==> src/rtl/intc_pkg.sv <==
// intc_pkg: state encoding, memory-stage selector codes and defaults
// shared by the interrupt controller files.
package intc_pkg;

  typedef enum logic [2:0] {
    IDLE     = 3'd0,
    DRAIN    = 3'd1,
    PUSH_LO  = 3'd2,
    PUSH_HI  = 3'd3,
    PUSH_FLG = 3'd4,
    JUMP     = 3'd5,
    ACTIVE   = 3'd6,
    RESTORE  = 3'd7
  } intc_state_e;

  localparam logic [1:0] SEL_NONE  = 2'b00;
  localparam logic [1:0] SEL_PC_LO = 2'b01;
  localparam logic [1:0] SEL_PC_HI = 2'b10;
  localparam logic [1:0] SEL_FLAGS = 2'b11;

  localparam logic [31:0] DEF_VECTOR_ADDR = 32'd2;

endpackage

==> src/rtl/intc_edge_latch.sv <==
// intc_edge_latch: rising-edge detect on int_req and the pending flag.
// Clear has priority, so an edge arriving as pending is consumed merges.
module intc_edge_latch
  import intc_pkg::*;
(
  input  logic clk,
  input  logic reset,
  input  logic int_req_i,
  input  logic clr_i,
  output logic pending_o
);

  logic req_q;
  logic pend_q;
  logic pend_d;
  logic evt;

  assign evt = int_req_i & ~req_q;

  always_comb begin
    pend_d = pend_q;
    if (clr_i)
      pend_d = 1'b0;
    else if (evt)
      pend_d = 1'b1;
  end

  always_ff @(posedge clk) begin
    if (reset) begin
      req_q  <= 1'b0;
      pend_q <= 1'b0;
    end else begin
      req_q  <= int_req_i;
      pend_q <= pend_d;
    end
  end

  assign pending_o = pend_q;

endmodule

==> src/rtl/interrupt_controller.sv <==
// interrupt_controller: drain, push PC/flags, redirect, await RTI.
// Define INTC_MASK_EN to add the int_enable gate on IDLE->DRAIN.
module interrupt_controller
  import intc_pkg::*;
#(
  parameter int              PC_W         = 32,
  parameter int              FLAG_W       = 4,
  parameter logic [PC_W-1:0] VECTOR_ADDR  = PC_W'(DEF_VECTOR_ADDR),
  parameter int              DRAIN_CYCLES = 3
) (
  input  logic              clk,
  input  logic              reset,
  input  logic              int_req,
  input  logic              pipe_stall,
  input  logic              ret_int,
`ifdef INTC_MASK_EN
  input  logic              int_enable,
`endif
  input  logic [PC_W-1:0]   pc_in,
  input  logic [FLAG_W-1:0] flags_in,
  output logic              int_stall,
  output logic              int_flush,
  output logic              int_mem_selector1,
  output logic              int_mem_selector2,
  output logic              int_push,
  output logic              int_pc_sel,
  output logic [PC_W-1:0]   int_vector_addr,
  output logic [PC_W-1:0]   saved_pc,
  output logic [FLAG_W-1:0] saved_flags,
  output logic              restore_flags,
  output logic              int_active
);

  localparam int CNT_W =
    (DRAIN_CYCLES > 1) ? $clog2(DRAIN_CYCLES) : 1;

  intc_state_e       state_q, state_d;
  logic [CNT_W-1:0]  cnt_q, cnt_d;
  logic [PC_W-1:0]   spc_q, spc_d;
  logic [FLAG_W-1:0] sfl_q, sfl_d;
  logic              pending;
  logic              clr;
  logic              en;
  logic [1:0]        sel;

`ifdef INTC_MASK_EN
  assign en = int_enable;
`else
  assign en = 1'b1;
`endif

  intc_edge_latch u_edge (
    .clk       (clk),
    .reset     (reset),
    .int_req_i (int_req),
    .clr_i     (clr),
    .pending_o (pending)
  );

  always_ff @(posedge clk) begin
    if (reset) begin
      state_q <= IDLE;
      cnt_q   <= '0;
      spc_q   <= '0;
      sfl_q   <= '0;
    end else begin
      state_q <= state_d;
      cnt_q   <= cnt_d;
      spc_q   <= spc_d;
      sfl_q   <= sfl_d;
    end
  end

  always_comb begin
    state_d       = state_q;
    cnt_d         = cnt_q;
    spc_d         = spc_q;
    sfl_d         = sfl_q;
    clr           = 1'b0;
    sel           = SEL_NONE;
    int_stall     = 1'b0;
    int_flush     = 1'b0;
    int_push      = 1'b0;
    int_pc_sel    = 1'b0;
    int_active    = 1'b0;
    restore_flags = 1'b0;
    unique case (state_q)
      IDLE: begin
        if (pending && en) begin
          state_d = DRAIN;
          clr     = 1'b1;
          spc_d   = pc_in;
          sfl_d   = flags_in;
          cnt_d   = CNT_W'(DRAIN_CYCLES - 1);
        end
      end
      DRAIN: begin
        int_stall = 1'b1;
        int_flush = 1'b1;
        if (cnt_q == '0)
          state_d = PUSH_LO;
        else
          cnt_d = cnt_q - 1'b1;
      end
      // A pipeline stall freezes the push but keeps the data select.
      PUSH_LO: begin
        sel       = SEL_PC_LO;
        int_stall = 1'b1;
        int_push  = ~pipe_stall;
        if (!pipe_stall) state_d = PUSH_HI;
      end
      PUSH_HI: begin
        sel       = SEL_PC_HI;
        int_stall = 1'b1;
        int_push  = ~pipe_stall;
        if (!pipe_stall) state_d = PUSH_FLG;
      end
      PUSH_FLG: begin
        sel       = SEL_FLAGS;
        int_stall = 1'b1;
        int_push  = ~pipe_stall;
        if (!pipe_stall) state_d = JUMP;
      end
      JUMP: begin
        int_pc_sel = 1'b1;
        state_d    = ACTIVE;
      end
      ACTIVE: begin
        int_active = 1'b1;
        if (ret_int) state_d = RESTORE;
      end
      RESTORE: begin
        restore_flags = 1'b1;
        state_d       = IDLE;
      end
      default: state_d = IDLE;
    endcase
  end

  assign int_mem_selector1 = sel[0];
  assign int_mem_selector2 = sel[1];
  assign int_vector_addr   = VECTOR_ADDR;
  assign saved_pc          = spc_q;
  assign saved_flags       = sfl_q;

endmodule

==> config.mk <==
export PLATFORM = asap7
export DESIGN_NAME = interrupt_controller
export DESIGN_NICKNAME = d
export VERILOG_FILES = /design/src/rtl/intc_pkg.sv /design/src/rtl/intc_edge_latch.sv /design/src/rtl/interrupt_controller.sv
export SDC_FILE = /design/constraint.sdc
export NUM_CORES = 1
export LEC_CHECK = 0
export ABC_CLOCK_PERIOD_IN_PS = 515
export BUFFER_PORTS_ARGS = -buffer_cell BUFx2_ASAP7_75t_R
export CAP_MARGIN = 10
export CORE_ASPECT_RATIO = 1.25
export CORE_MARGIN = 2
export CORE_UTILIZATION = 51
export CORNER = TC
export DETAILED_ROUTE_END_ITERATION = 10
export PLACE_DENSITY = 0.87
export SKIP_CTS_REPAIR_TIMING = 1
export SLEW_MARGIN = 20
export SYNTH_ARGS = -nofsm -noshare
export SYNTH_HDL_FRONTEND = slang
export SYNTH_HIERARCHICAL = 1
export SYNTH_MINIMUM_KEEP_SIZE = 0
export SYNTH_SLANG_ARGS = --single-unit
==> constraint.sdc <==
# times in ps, capacitances in fF
create_clock -name clk -period 515 [get_ports clk]
set_clock_uncertainty 15 [all_clocks]
set_input_delay 103 -clock clk [delete_from_list [all_inputs] [get_ports clk]]
set_output_delay 103 -clock clk [all_outputs]
set_load 2 [all_outputs]
==> key figures, run 1 <==
Run
  • Max-capacitance violation count: 0

Hold path
  • Worst min-delay path category: primary input to flop
  • Worst Hold Path EP: cnt_q[0]
  • Cell depth of the worst hold path: 2
  • Startpoint of the tightest hold check path: reset

Clock network
  • Worst-skew pair later-pin latency: ~54 ps
  • Cell at the root of the clock tree: BUFx2_ASAP7_75t_R
  • Clk pin slew, worst setup/hold paths: about 39 ps
  • CTS HTree Levels: 2
  • TritonCTS clock tree: built
  • Maximum clock insertion buffer count: 2
  • Clock Sinks: 43
  • Number of buffers inserted during clock tree synthesis: 5

Finish
  • Share of layout cells above drive strength 1: 54.8%
  • FILL cells: about 330
  • Number of diodes: 0
  • Area growth syn-to-layout: 20.3%
  • FF+latch area: 12.5 sq um
  • Area occupied by multi-input gates: approximately 11 sq um
  • Final design utilization: 63.6%
  • # nets final: 366

Power and ir drop
  • Share of total power in sequential cells: between 40% and 50%
  • Combinational group share of total power: 35.0%
  • Reported net switching power: about 80 uW
  • Sum of internal, switching and leakage power: 259 uW
  • Proportion of total power due to net switching: about 30%
  • Leakage power total: ~0.032 uW
  • Internal power of the cells: ~180 uW
  • Fraction of power consumed by the clock network: ~17%
  • VDD IR-drop max: 1.37 mV
  • Power density of the placed cells: 7210 nW/um^2

Worst setup path
  • Register-to-Register Setup Slack: 142 ps
  • Type of element launching the critical path: flop
  • Series of cell instances along the critical path: NAND2x2, NOR2x1, AOI21x1, NOR2x1, BUFx2
  • Register-to-Register Path Depth: 6
  • Cell class contributing the biggest share of worst-path delay: flip-flops
  • Cell at the slowest stage of the critical path: DFFHQNx1_ASAP7_75t_R
  • Source of the worst register-to-register timing path: state_q[2]
  • Critical Path End Type: output pin
  • Number of buffer and inverter stages on the critical path: 1
  • Largest stage delay on the critical path: approximately 95 ps
  • CP Data Arrival Time: 262 ps
  • Most common cell on crit path: NOR2x1_ASAP7_75t_R
  • Top fanout value on the critical path: 12
  • Critical Path RT: 397 ps
  • Reg2reg end: saved_pc[5]
  • Startpoint-to-endpoint class of the critical path: flop to output pin

Yosys
  • Netlist Area Pre-Place: 29.9 sq um
  • Most common library cells after synthesis: INVx1_ASAP7_75t_R (45), BUFx2_ASAP7_75t_R (43), DFFHQNx1_ASAP7_75t_R (43)
  • Synth top area share: 42.0%
  • Sequential area share after synthesis: 42.0%
  • Count of warnings emitted by yosys: 33
  • Biggest area contributors in the synthesized netlist: DFFHQNx1_ASAP7_75t_R (42%), OA211x2_ASAP7_75t_R (15%), OR2x2_ASAP7_75t_R (11%)
  • Count of mapped cells out of synthesis: 250
  • Dominant cell by count in the synthesized netlist: INVx1_ASAP7_75t_R
  • Yosys reg bits: 43
  • Average size of a mapped cell: approximately 0.12 sq um
  • Count of different cell masters after synthesis: 28
  • Post-synth top area cell: DFFHQNx1_ASAP7_75t_R
  • Share of async-settable or async-resettable flops after synthesis: 0%
  • Most used DFF post-synth: DFFHQNx1_ASAP7_75t_R

Global route
  • Vias in the first global route: about 2100
  • Wire length of the first global-routing pass: around 1.1 mm
  • Overall overflow remaining after global route: 0
  • Combined global-route utilization of all metal layers: under 10%
  • Pin count of the biggest net entering global routing: 41

Die
  • Placeable core region: 56.5 sq um
  • I/O pin cnt: 117
  • Floorplan die width: about 11 um
  • Floorplan die height: 12.6 um
  • Std-Cell Rows: 31
  • Initial core utilization: 52.9%
  • Total Die Area: approximately 140 sq um

Timing
  • Setup violation total in the final timing report: 0
  • Transition time at the pin with the least slew margin: between 200 and 250 ps
  • Final period demand of the worst path: roughly 380 ps
  • Worst slew slack as a fraction of its limit: 32.4%
  • Final hold vios: 0
  • Highest attainable clock frequency: approximately 2.6 GHz
  • Setup_tns: 0 ps
  • Max-slew violation count: 0
  • Share of the cycle needed by the critical path after routing: between 70% and 80%
  • Setup repair after global routing missed its margin: false

Placed design
  • Final HPWL DP: ~560 um
  • Input/output buffers: 84
  • Placer's final routability congestion estimate: 0.547

Detailed routing
  • Final Routed Wirelength: around 700 um
  • 1st-iter DRT viols: 52
  • Via total after detailed routing: about 2200
  • Number of remaining DRC errors: 0
  • Routed Antenna Nets: 0
  • Count of TritonRoute iterations in the first routing pass: 3
  • Routed length per instance: 1.80 um
  • Vias per cell: between 5 and 6

Run status
  • Status: finished, final reports clean
==> per-layer routing <==
| metal | wire length [um] | up-vias | share of wire, % | global-route usage [%] |
|---|---|---|---|---|
| M3 | 295 | 153 | 42 | 10.7 |
| M6 | 0 | 0 | 0 | 0 |
| M1 | - | 877 | - | - |
| M4 | 86 | 70 | 12 | 4.13 |
| M2 | 250 | 1061 | 36 | 11.5 |
| M5 | 65 | 2 | 9.3 | 3.55 |
| M7 | 0 | - | 0 | 0 |
==> worst register-to-register path, delay by kind of cell (launching register included) <==
kind,cells,stage delay (ps)
buffers and inverters,3,139
DFF,1,99
AOI/OAI and AO/OA,1,26
and+or+nand+nor,2,82
==> sequential cells by signal (all words and copies together) (netlist names) <==
| signal | count |
|---|---|
| cnt_q | 2 |
| saved_flags | 4 |
| saved_pc | 32 |
| state_q | 3 |
| u_edge/pending_o | 1 |
| u_edge/req_q | 1 |
==> cells by family after synthesis <==
family                 after synthesis  synth area share (%)
flip-flops                          43                  42.0
buffers and inverters               95                  19.9
other                                2                 0.293
AND/OR/NAND/NOR                     62                  18.9
XOR/XNOR                             2                  1.07
AO/OA/AOI/OAI                       46                  18.0
==> cell type report <==
type | count | area share [%]
inverter | 48 | 6.00
sequential | 43 | 34.9
multi-input combinational | 110 | 31.5
clock buffer | 6 | 1.22
tap | 62 | 5.03
clock inverter | 1 | 0.203
tie | 32 | 3.89
timing repair buffer | 85 | 17.3
==> cells in the final DEF, fill, tap and decap left out, drive strengths merged <==
cell     n
BUF     91
INV     49
DFFHQN  43
OA211   39
OR2     36
TIELO   31
AND3     5
OR3      5
NOR2     5
AND2     3
AO21     3
AND4     3
AOI21    2
NAND2    2
XOR2     1
XNOR2    1
NOR3     1
OA31     1
OR5      1
OR4      1
OA21     1
TIEHI    1
==> per-stage QoR <==
stage / cells / setup WS [ps] / hold slack, ps / instance area, sq um
floorplan: 280 / 241 / 52.3 / 31.2
global placement: 380 / 156 / 55.9 / 35.4
detailed placement: 380 / 149 / 56.4 / 35.4
CTS: 387 / 136 / 45.0 / 36.0
global route: 387 / 121 / 41.8 / 36.0
finish: 387 / 135 / 46.2 / 36.0
==> worst max-delay path by stage <==
| stage | from | endpoint | slack [ps] | cells past startpoint |
|---|---|---|---|---|
| 5_1_grt | state_q[0] | int_push | 121 | 5 |
| 3_3_place_gp | state_q[2] | saved_pc[0] | 156 | 6 |
| 2_1_floorplan | state_q[1] | int_mem_selector1 | 241 | 3 |
| 4_1_cts | state_q[0] | int_push | 136 | 5 |
| 3_5_place_dp | state_q[2] | saved_pc[9] | 149 | 6 |
| 6_report | state_q[0] | int_push | 135 | 5 |
==> power by group through the flow <==
stage / Sequential [uW] / Combinational, uW / Clock (uW)
after floorplan: 128 / 77.3 / 0
after global placement: 130 / 89.8 / 0
after detailed placement: 130 / 91.0 / 0
after CTS: 126 / 91.4 / 43.7
after global routing: 126 / 96.2 / 46.3
final: 126 / 90.8 / 43.0
Power figures use the tool's default switching activity.
==> run 2, diff against run 1 <==
--- a/config.mk
+++ b/config.mk
@@ -5,15 +5,16 @@
 export SDC_FILE = /design/constraint.sdc
 export NUM_CORES = 1
 export LEC_CHECK = 0
-export ABC_CLOCK_PERIOD_IN_PS = 515
+export ABC_AREA = 1
+export ABC_CLOCK_PERIOD_IN_PS = 382
 export BUFFER_PORTS_ARGS = -buffer_cell BUFx2_ASAP7_75t_R
 export CAP_MARGIN = 10
 export CORE_ASPECT_RATIO = 1.25
 export CORE_MARGIN = 2
-export CORE_UTILIZATION = 51
+export CORE_UTILIZATION = 48
 export CORNER = TC
 export DETAILED_ROUTE_END_ITERATION = 10
-export PLACE_DENSITY = 0.87
+export PLACE_DENSITY = 0.81
 export SKIP_CTS_REPAIR_TIMING = 1
 export SLEW_MARGIN = 20
 export SYNTH_ARGS = -nofsm -noshare
==> constraint.sdc (replaced) <==
# times in ps, capacitances in fF
create_clock -name clk -period 382 [get_ports clk]
set_clock_uncertainty 15 [all_clocks]
set_input_delay 76.4 -clock clk [delete_from_list [all_inputs] [get_ports clk]]
set_output_delay 76.4 -clock clk [all_outputs]
set_load 2 [all_outputs]
==> run 2 against run 1 <==
Worst hold slack got worse by 28 ps. Critical path depth unchanged. Non-clock buffer count increased by 3. Utilization decreased by 3.9 points. Clock-buffer cell count unchanged. Wire length increased by 2.0%. Cell count increased by 3.9%. Final area increased by 6.4%. Via count increased by 3.1%. Sequential cell count unchanged. Sequential share of layout area decreased by 2.1 points.
==> key figures, run 2 <==
Die
  • Std-Cell Rows: 33 (+6.5%)
  • I/O pin cnt: 117 (unchanged)
  • Total Die Area: 148 sq um (+8.3%)
  • Floorplan die height: 13.1 um (+4.2%)
  • Initial core utilization: 49.6% (-3.3 points)
  • Floorplan die width: 11.3 um (+3.9%)
  • Placeable core region: 64.0 sq um (+13%)

Timing
  • Final period demand of the worst path: between 300 and 400 ps
  • Final hold vios: 0 (unchanged)
  • Setup repair after global routing missed its margin: false
  • Final setup slack of the worst path: 13.5 ps (-121 ps)
  • Share of the cycle needed by the critical path after routing: 96.5%
  • Highest attainable clock frequency: 2.71 GHz
  • Setup_tns: 0 ps (unchanged)
  • Worst slew slack as a fraction of its limit: 68.1% (+36 points)
  • Transition time at the pin with the least slew margin: 102 ps (-114 ps)
  • Max-slew violation count: 0 (unchanged)
  • Hold Slack: 18.1 ps (-28.1 ps)
  • Setup violation total in the final timing report: 0 (unchanged)

Worst setup path
  • Register-to-Register Path Depth: 6 (unchanged)
  • Reg2reg end: saved_pc[26]
  • Critical Path End Type: output pin
  • Type of element launching the critical path: flop
  • Register-to-Register Setup Slack: 71 ps (-71 ps)
  • Critical Path RT: 291 ps (-106 ps)
  • Source of the worst register-to-register timing path: state_q[0]
  • Top fanout value on the critical path: 5 (-7)
  • Startpoint-to-endpoint class of the critical path: flop to output pin
  • CP Data Arrival Time: 277 ps (+15 ps)

Finish
  • Number of diodes: 0 (unchanged)
  • Most common cell after layout, fill and taps aside: BUFx2_ASAP7_75t_R
  • # nets final: 376 (+2.7%)
  • Area growth syn-to-layout: 20.5%
  • Layout Cells excl Fill: 402 (+3.9%)
  • Commonest cells after routing, fill and taps aside: BUFx2_ASAP7_75t_R (89), OA21x2_ASAP7_75t_R (73), INVx1_ASAP7_75t_R (43), DFFHQNx1_ASAP7_75t_R (43), TIELOx1_ASAP7_75t_R (31)
  • Share of layout cells above drive strength 1: 54.5% (-0.30 points)
  • FILL cells: 372 (+13%)
  • Flip-flop count of the largest register, all copies and words added: 32 (unchanged)

Clock network
  • Cell at the root of the clock tree: BUFx2_ASAP7_75t_R
  • TritonCTS clock tree: built
  • Number of buffers inserted during clock tree synthesis: 5 (unchanged)
  • CTS HTree Levels: 2 (unchanged)
  • Clk pin slew, worst setup/hold paths: 42 ps (+3 ps)
  • Worst-skew pair later-pin latency: 56 ps (+2 ps)
  • Clock Sinks: 43 (unchanged)
  • Maximum clock insertion buffer count: 2 (unchanged)

Power and ir drop
  • Power density of the placed cells: 13400 nW/um^2 (+86%)
  • Leakage power total: 0.0335 uW (+5.9%)
  • VDD IR-drop max: 2.59 mV (+89%)

Placed design
  • Final HPWL DP: 574 um (+2.8%)
  • Placer's final routability congestion estimate: 0.545 (-0.37%)
  • Placed insts: 394 (+3.7%)
  • Input/output buffers: 84 (unchanged)
  • Setup Slack @ Placement: 81.1 ps (-67.5 ps)

Yosys
  • Count of mapped cells out of synthesis: 256 (+2.4%)
  • Most used DFF post-synth: DFFHQNx1_ASAP7_75t_R
  • Netlist Area Pre-Place: 31.7 sq um (+6.1%)
  • Count of different cell masters after synthesis: 25 (-11%)
  • Share of async-settable or async-resettable flops after synthesis: 0% (unchanged)
  • Post-synth top area cell: DFFHQNx1_ASAP7_75t_R
  • Sequential area share after synthesis: 39.5% (-2.4 points)
  • Count of warnings emitted by yosys: 33 (unchanged)
  • Most common library cells after synthesis: OA21x2_ASAP7_75t_R (73), DFFHQNx1_ASAP7_75t_R (43), INVx1_ASAP7_75t_R (43)
  • Synth top area share: 39.5% (-2.4 points)
  • Average size of a mapped cell: 0.124 sq um (+3.7%)
  • Yosys reg bits: 43 (unchanged)
  • Dominant cell by count in the synthesized netlist: OA21x2_ASAP7_75t_R
  • Biggest area contributors in the synthesized netlist: DFFHQNx1_ASAP7_75t_R (40%), OA21x2_ASAP7_75t_R (23%), BUFx2_ASAP7_75t_R (8.5%)

Detailed routing
  • Total length of routed M3 wires: 297 um (+0.68%)
  • Routed Antenna Nets: 0 (unchanged)
  • M4 wire len: 81 um (-5.8%)
  • Routed length per instance: 1.77 um (-1.8%)
  • Count of TritonRoute iterations in the first routing pass: 2 (-1)
  • Wire length on M2: 264 um (+5.6%)
  • Vias per cell: 5.54 (-0.79%)
  • Number of remaining DRC errors: 0 (unchanged)
  • Via total after detailed routing: 2229 (+3.1%)
  • Final Routed Wirelength: 712 um (+2.0%)
  • 1st-iter DRT viols: 70 (+35%)

Hold path
  • Cell depth of the worst hold path: 3 (+1)
  • Startpoint of the tightest hold check path: int_req
  • Worst min-delay path category: primary input to flop
  • Worst Hold Path EP: u_edge/req_q

Run
  • Max-capacitance violation count: 0 (unchanged)

Global route
  • Combined global-route utilization of all metal layers: 5.80% (-0.22 points)
  • Overall overflow remaining after global route: 0 (unchanged)
  • Vias in the first global route: 2200 (+4.5%)
  • Wire length of the first global-routing pass: 1.09 mm (+0.28%)
  • Pin count of the biggest net entering global routing: 38 (-7.3%)

Run status
  • Status: finished, final reports clean
[run 2: cell count changes after synthesis, moves of 5 or more]
cell	before	now
OA21x2_ASAP7_75t_R	1	73
OR2x2_ASAP7_75t_R	36	1
OA211x2_ASAP7_75t_R	39	0
OAI21x1_ASAP7_75t_R	0	5
BUFx2_ASAP7_75t_R	43	37
OR3x1_ASAP7_75t_R	5	0
[run 2: layer usage]
metal / up-vias / global-route usage, % / part of all wire [%]
M1: 892 / - / -
M2: 1110 / 11.9 / 37
M3: 154 / 10.4 / 42
M4: 71 / 3.36 / 11
M5: 2 / 3.00 / 9.7
M6: 0 / 0 / 0
M7: - / 0 / 0
[run 2: cell type report]
class | instances | area (sq um) | share of cell area, %
clock inverters | 2 | 0.394 | 1.03
flip-flops and latches | 43 | 12.5 | 32.8
multi-input cells | 116 | 12.3 | 32.3
tie cells | 32 | 1.40 | 3.66
repair buffers | 88 | 6.53 | 17.1
well taps | 66 | 1.92 | 5.03
clock buffers | 6 | 0.802 | 2.10
inverters | 49 | 2.30 | 6.02
[run 2: cell families (layout without fill, tap and decap cells)]
family	count (synthesis)	after routing	share of synthesized area, %
and+or+nand+nor	29	29	10.3
buffers and inverters	95	145	21.3
xor gates and xnor gates	1	1	0.506
other	2	32	0.276
DFF	43	43	39.5
AOI/OAI and AO/OA	86	86	28.1
[run 2: per-stage QoR]
step           cell area (sq um)  util (%)  total power (uW)
2_1_floorplan               33.0         -               404
3_3_place_gp                37.0      57.9               430
3_5_place_dp                37.0      57.9               432
4_1_cts                     38.2      59.8               519
5_1_grt                     38.2      59.8               535
6_report                    38.2      59.8               514
[run 2: worst max path at each step]
stage	cells after the start	endpoint	slack, ps	start
2_1_floorplan	4	int_push	113	state_q[1]
3_3_place_gp	6	saved_pc[26]	84	state_q[0]
3_5_place_dp	6	saved_pc[25]	81	state_q[0]
4_1_cts	5	int_push	14	state_q[1]
5_1_grt	5	int_push	0.4	state_q[1]
6_report	5	int_push	14	state_q[1]
[run 2: report_power, final]
group	internal (uW)	leakage (uW)	total [uW]	switching, uW
registers	187	0.00963	204	16.9
logic	98.5	0.0226	219	120
clock network	42.4	0.00128	90.7	48.3
[run 2: worst max-delay path, stage by stage (launching register included)]
cell	delay [ps]
DFFHQNx1_ASAP7_75t_R	88
INVx3_ASAP7_75t_R	22
NAND2x1_ASAP7_75t_R	29
NOR2x1_ASAP7_75t_R	29
OA21x2_ASAP7_75t_R	30
BUFx2_ASAP7_75t_R	22
==> run 3, diff against run 2 <==
--- a/config.mk
+++ b/config.mk
@@ -10,7 +10,6 @@
 export BUFFER_PORTS_ARGS = -buffer_cell BUFx2_ASAP7_75t_R
 export CAP_MARGIN = 10
 export CORE_ASPECT_RATIO = 1.25
-export CORE_MARGIN = 2
 export CORE_UTILIZATION = 48
 export CORNER = TC
 export DETAILED_ROUTE_END_ITERATION = 10
==> run 3 against run 2 <==
Wire length down 17%. Sequential power about the same. Utilization down 1.6 points. First-iteration DRC count down 47%. Clock-buffer cell count unchanged. Maximum frequency up 1.3%. Sequential share of layout area up 0.65 points. Combinational power about the same. Total power down 6.7%. Cell count down 0.25%. Register-to-register slack better by 6 ps. Clock power down 35%.
==> key figures, run 3 (synthesized netlist as in run 2, its figures left out) <==
Timing
  • Highest attainable clock frequency: 2.75 GHz (+1.3%)
  • Setup repair after global routing missed its margin: false
  • Max-slew violation count: 0 (unchanged)
  • Final period demand of the worst path: 364 ps (-4.64 ps)
  • Worst slew slack as a fraction of its limit: 56.8% (-11 points)
  • Final hold vios: 0 (unchanged)
  • Transition time at the pin with the least slew margin: 138 ps (+36.2 ps)
  • Setup_tns: 0 ps (unchanged)
  • Share of the cycle needed by the critical path after routing: 95.2% (-1.2 points)
  • Setup violation total in the final timing report: 0 (unchanged)

Power and ir drop
  • Power density of the placed cells: 12800 nW/um^2 (-4.9%)
  • Sum of internal, switching and leakage power: 479 uW (-6.7%)
  • Leakage power total: 0.0325 uW (-2.9%)
  • VDD IR-drop max: 2.39 mV (-7.8%)

Clock network
  • Maximum clock insertion buffer count: 2 (unchanged)
  • Clk pin slew, worst setup/hold paths: 36 ps (-6 ps)
  • TritonCTS clock tree: built
  • Worst-skew pair later-pin latency: 54 ps (-2 ps)
  • Cell at the root of the clock tree: BUFx2_ASAP7_75t_R
  • Number of buffers inserted during clock tree synthesis: 5 (unchanged)
  • CTS HTree Levels: 2 (unchanged)
  • Clock Sinks: 43 (unchanged)

Die
  • Floorplan die width: 9.27 um (-18%)
  • Placeable core region: 64.5 sq um (+0.75%)
  • I/O pin cnt: 117 (unchanged)
  • Floorplan die height: 11.1 um (-15%)
  • Total Die Area: 103 sq um (-30%)
  • Std-Cell Rows: 33 (unchanged)
  • Initial core utilization: 49.2% (-0.37 points)

Detailed routing
  • Vias per cell: 5.48 (-1.1%)
  • 1st-iter DRT viols: 37 (-47%)
  • Final Routed Wirelength: 592 um (-17%)
  • Number of remaining DRC errors: 0 (unchanged)
  • Routed length per instance: 1.48 um (-17%)
  • Wire length on M2: 222 um (-16%)
  • Via total after detailed routing: 2199 (-1.3%)
  • Count of TritonRoute iterations in the first routing pass: 3 (+1)
  • Routed Antenna Nets: 0 (unchanged)
  • M4 wire len: 56 um (-31%)
  • Total length of routed M3 wires: 255 um (-14%)
  • Uppermost layer routed: M5

Global route
  • Pin count of the biggest net entering global routing: 39 (+2.6%)
  • Combined global-route utilization of all metal layers: 7.30% (+1.5 points)
  • Vias in the first global route: 2285 (+3.9%)
  • Wire length of the first global-routing pass: 978 um (-10%)
  • Overall overflow remaining after global route: 0 (unchanged)

Worst setup path
  • Critical Path RT: 291 ps (about the same)
  • Top fanout value on the critical path: 5 (unchanged)
  • Critical Path End Type: output pin
  • Startpoint-to-endpoint class of the critical path: flop to output pin
  • CP Data Arrival Time: 272 ps (-5 ps)
  • Type of element launching the critical path: flop

Finish
  • FILL cells: 390 (+4.8%)
  • Most common cell after layout, fill and taps aside: BUFx2_ASAP7_75t_R
  • # nets final: 376 (unchanged)
  • Number of diodes: 0 (unchanged)
  • Commonest cells after routing, fill and taps aside: BUFx2_ASAP7_75t_R (90), OA21x2_ASAP7_75t_R (73), INVx1_ASAP7_75t_R (43), DFFHQNx1_ASAP7_75t_R (43), TIELOx1_ASAP7_75t_R (31)
  • Flip-flop count of the largest register, all copies and words added: 32 (unchanged)
  • Area growth syn-to-layout: 18.2%
  • Share of layout cells above drive strength 1: 54.3% (-0.14 points)

Placed design
  • Input/output buffers: 84 (unchanged)
  • Final HPWL DP: 465 um (-19%)
  • Placer's final routability congestion estimate: 0.524 (-3.8%)

Hold path
  • Worst min-delay path category: primary input to flop

Run
  • Max-capacitance violation count: 0 (unchanged)

Run status
  • Status: finished, final reports clean
==> run 3: power by group <==
part	internal, uW	leakage, uW	switching [uW]
combinational	97.1	0.0224	119
clock	17.1	0.000486	41.8
sequential	187	0.00963	16.9
total	302	0.0325	178
==> run 3: worst paths after layout <==
check	from	to	slack, ps	cells past startpoint
max	state_q[1]	int_push	18	5
min	int_req	u_edge/req_q	23	3
max reg2reg	state_q[0]	saved_pc[0]	77	6
min reg2reg	u_edge/req_q	u_edge/pending_o	42	2
==> run 3: layer usage <==
layer,vias to the layer above,track usage (%)
M7,-,0
M6,0,0
M5,0,4.20
M4,68,3.09
M3,153,14.0
M2,1087,14.6
M1,891,-
==> run 3: final cells by class <==
cell class | count | area [sq um] | area share (%)
Inverter | 49 | 2.30 | 6.14
Tap cell | 66 | 1.92 | 5.13
Clock buffer | 6 | 0.437 | 1.17
Tie cell | 32 | 1.40 | 3.73
Multi-Input combinational cell | 116 | 12.3 | 32.9
Timing Repair Buffer | 88 | 6.47 | 17.3
Sequential cell | 43 | 12.5 | 33.4
Clock inverter | 1 | 0.0729 | 0.194
==> run 3: through the flow <==
step | cells | cell area [sq um] | setup slack, ps | utilization [%] | hold WS, ps
2_1_floorplan | 286 | 33.0 | 113 | - | 41.1
3_3_place_gp | 394 | 37.0 | 81.4 | 57.4 | 42.3
3_5_place_dp | 394 | 37.0 | 80.9 | 57.4 | 44.3
4_1_cts | 401 | 37.5 | 14.6 | 58.2 | 20.4
5_1_grt | 401 | 37.5 | 4.19 | 58.2 | 19.1
6_report | 401 | 37.5 | 18.1 | 58.2 | 22.6
==> run 3: critical path, cell delays in order (launching register included) <==
cell and delay, ps:
DFFHQNx1_ASAP7_75t_R 87, INVx3_ASAP7_75t_R 22, NAND2x1_ASAP7_75t_R 29, NOR2x1_ASAP7_75t_R 29, OA21x2_ASAP7_75t_R 30, BUFx2_ASAP7_75t_R 21
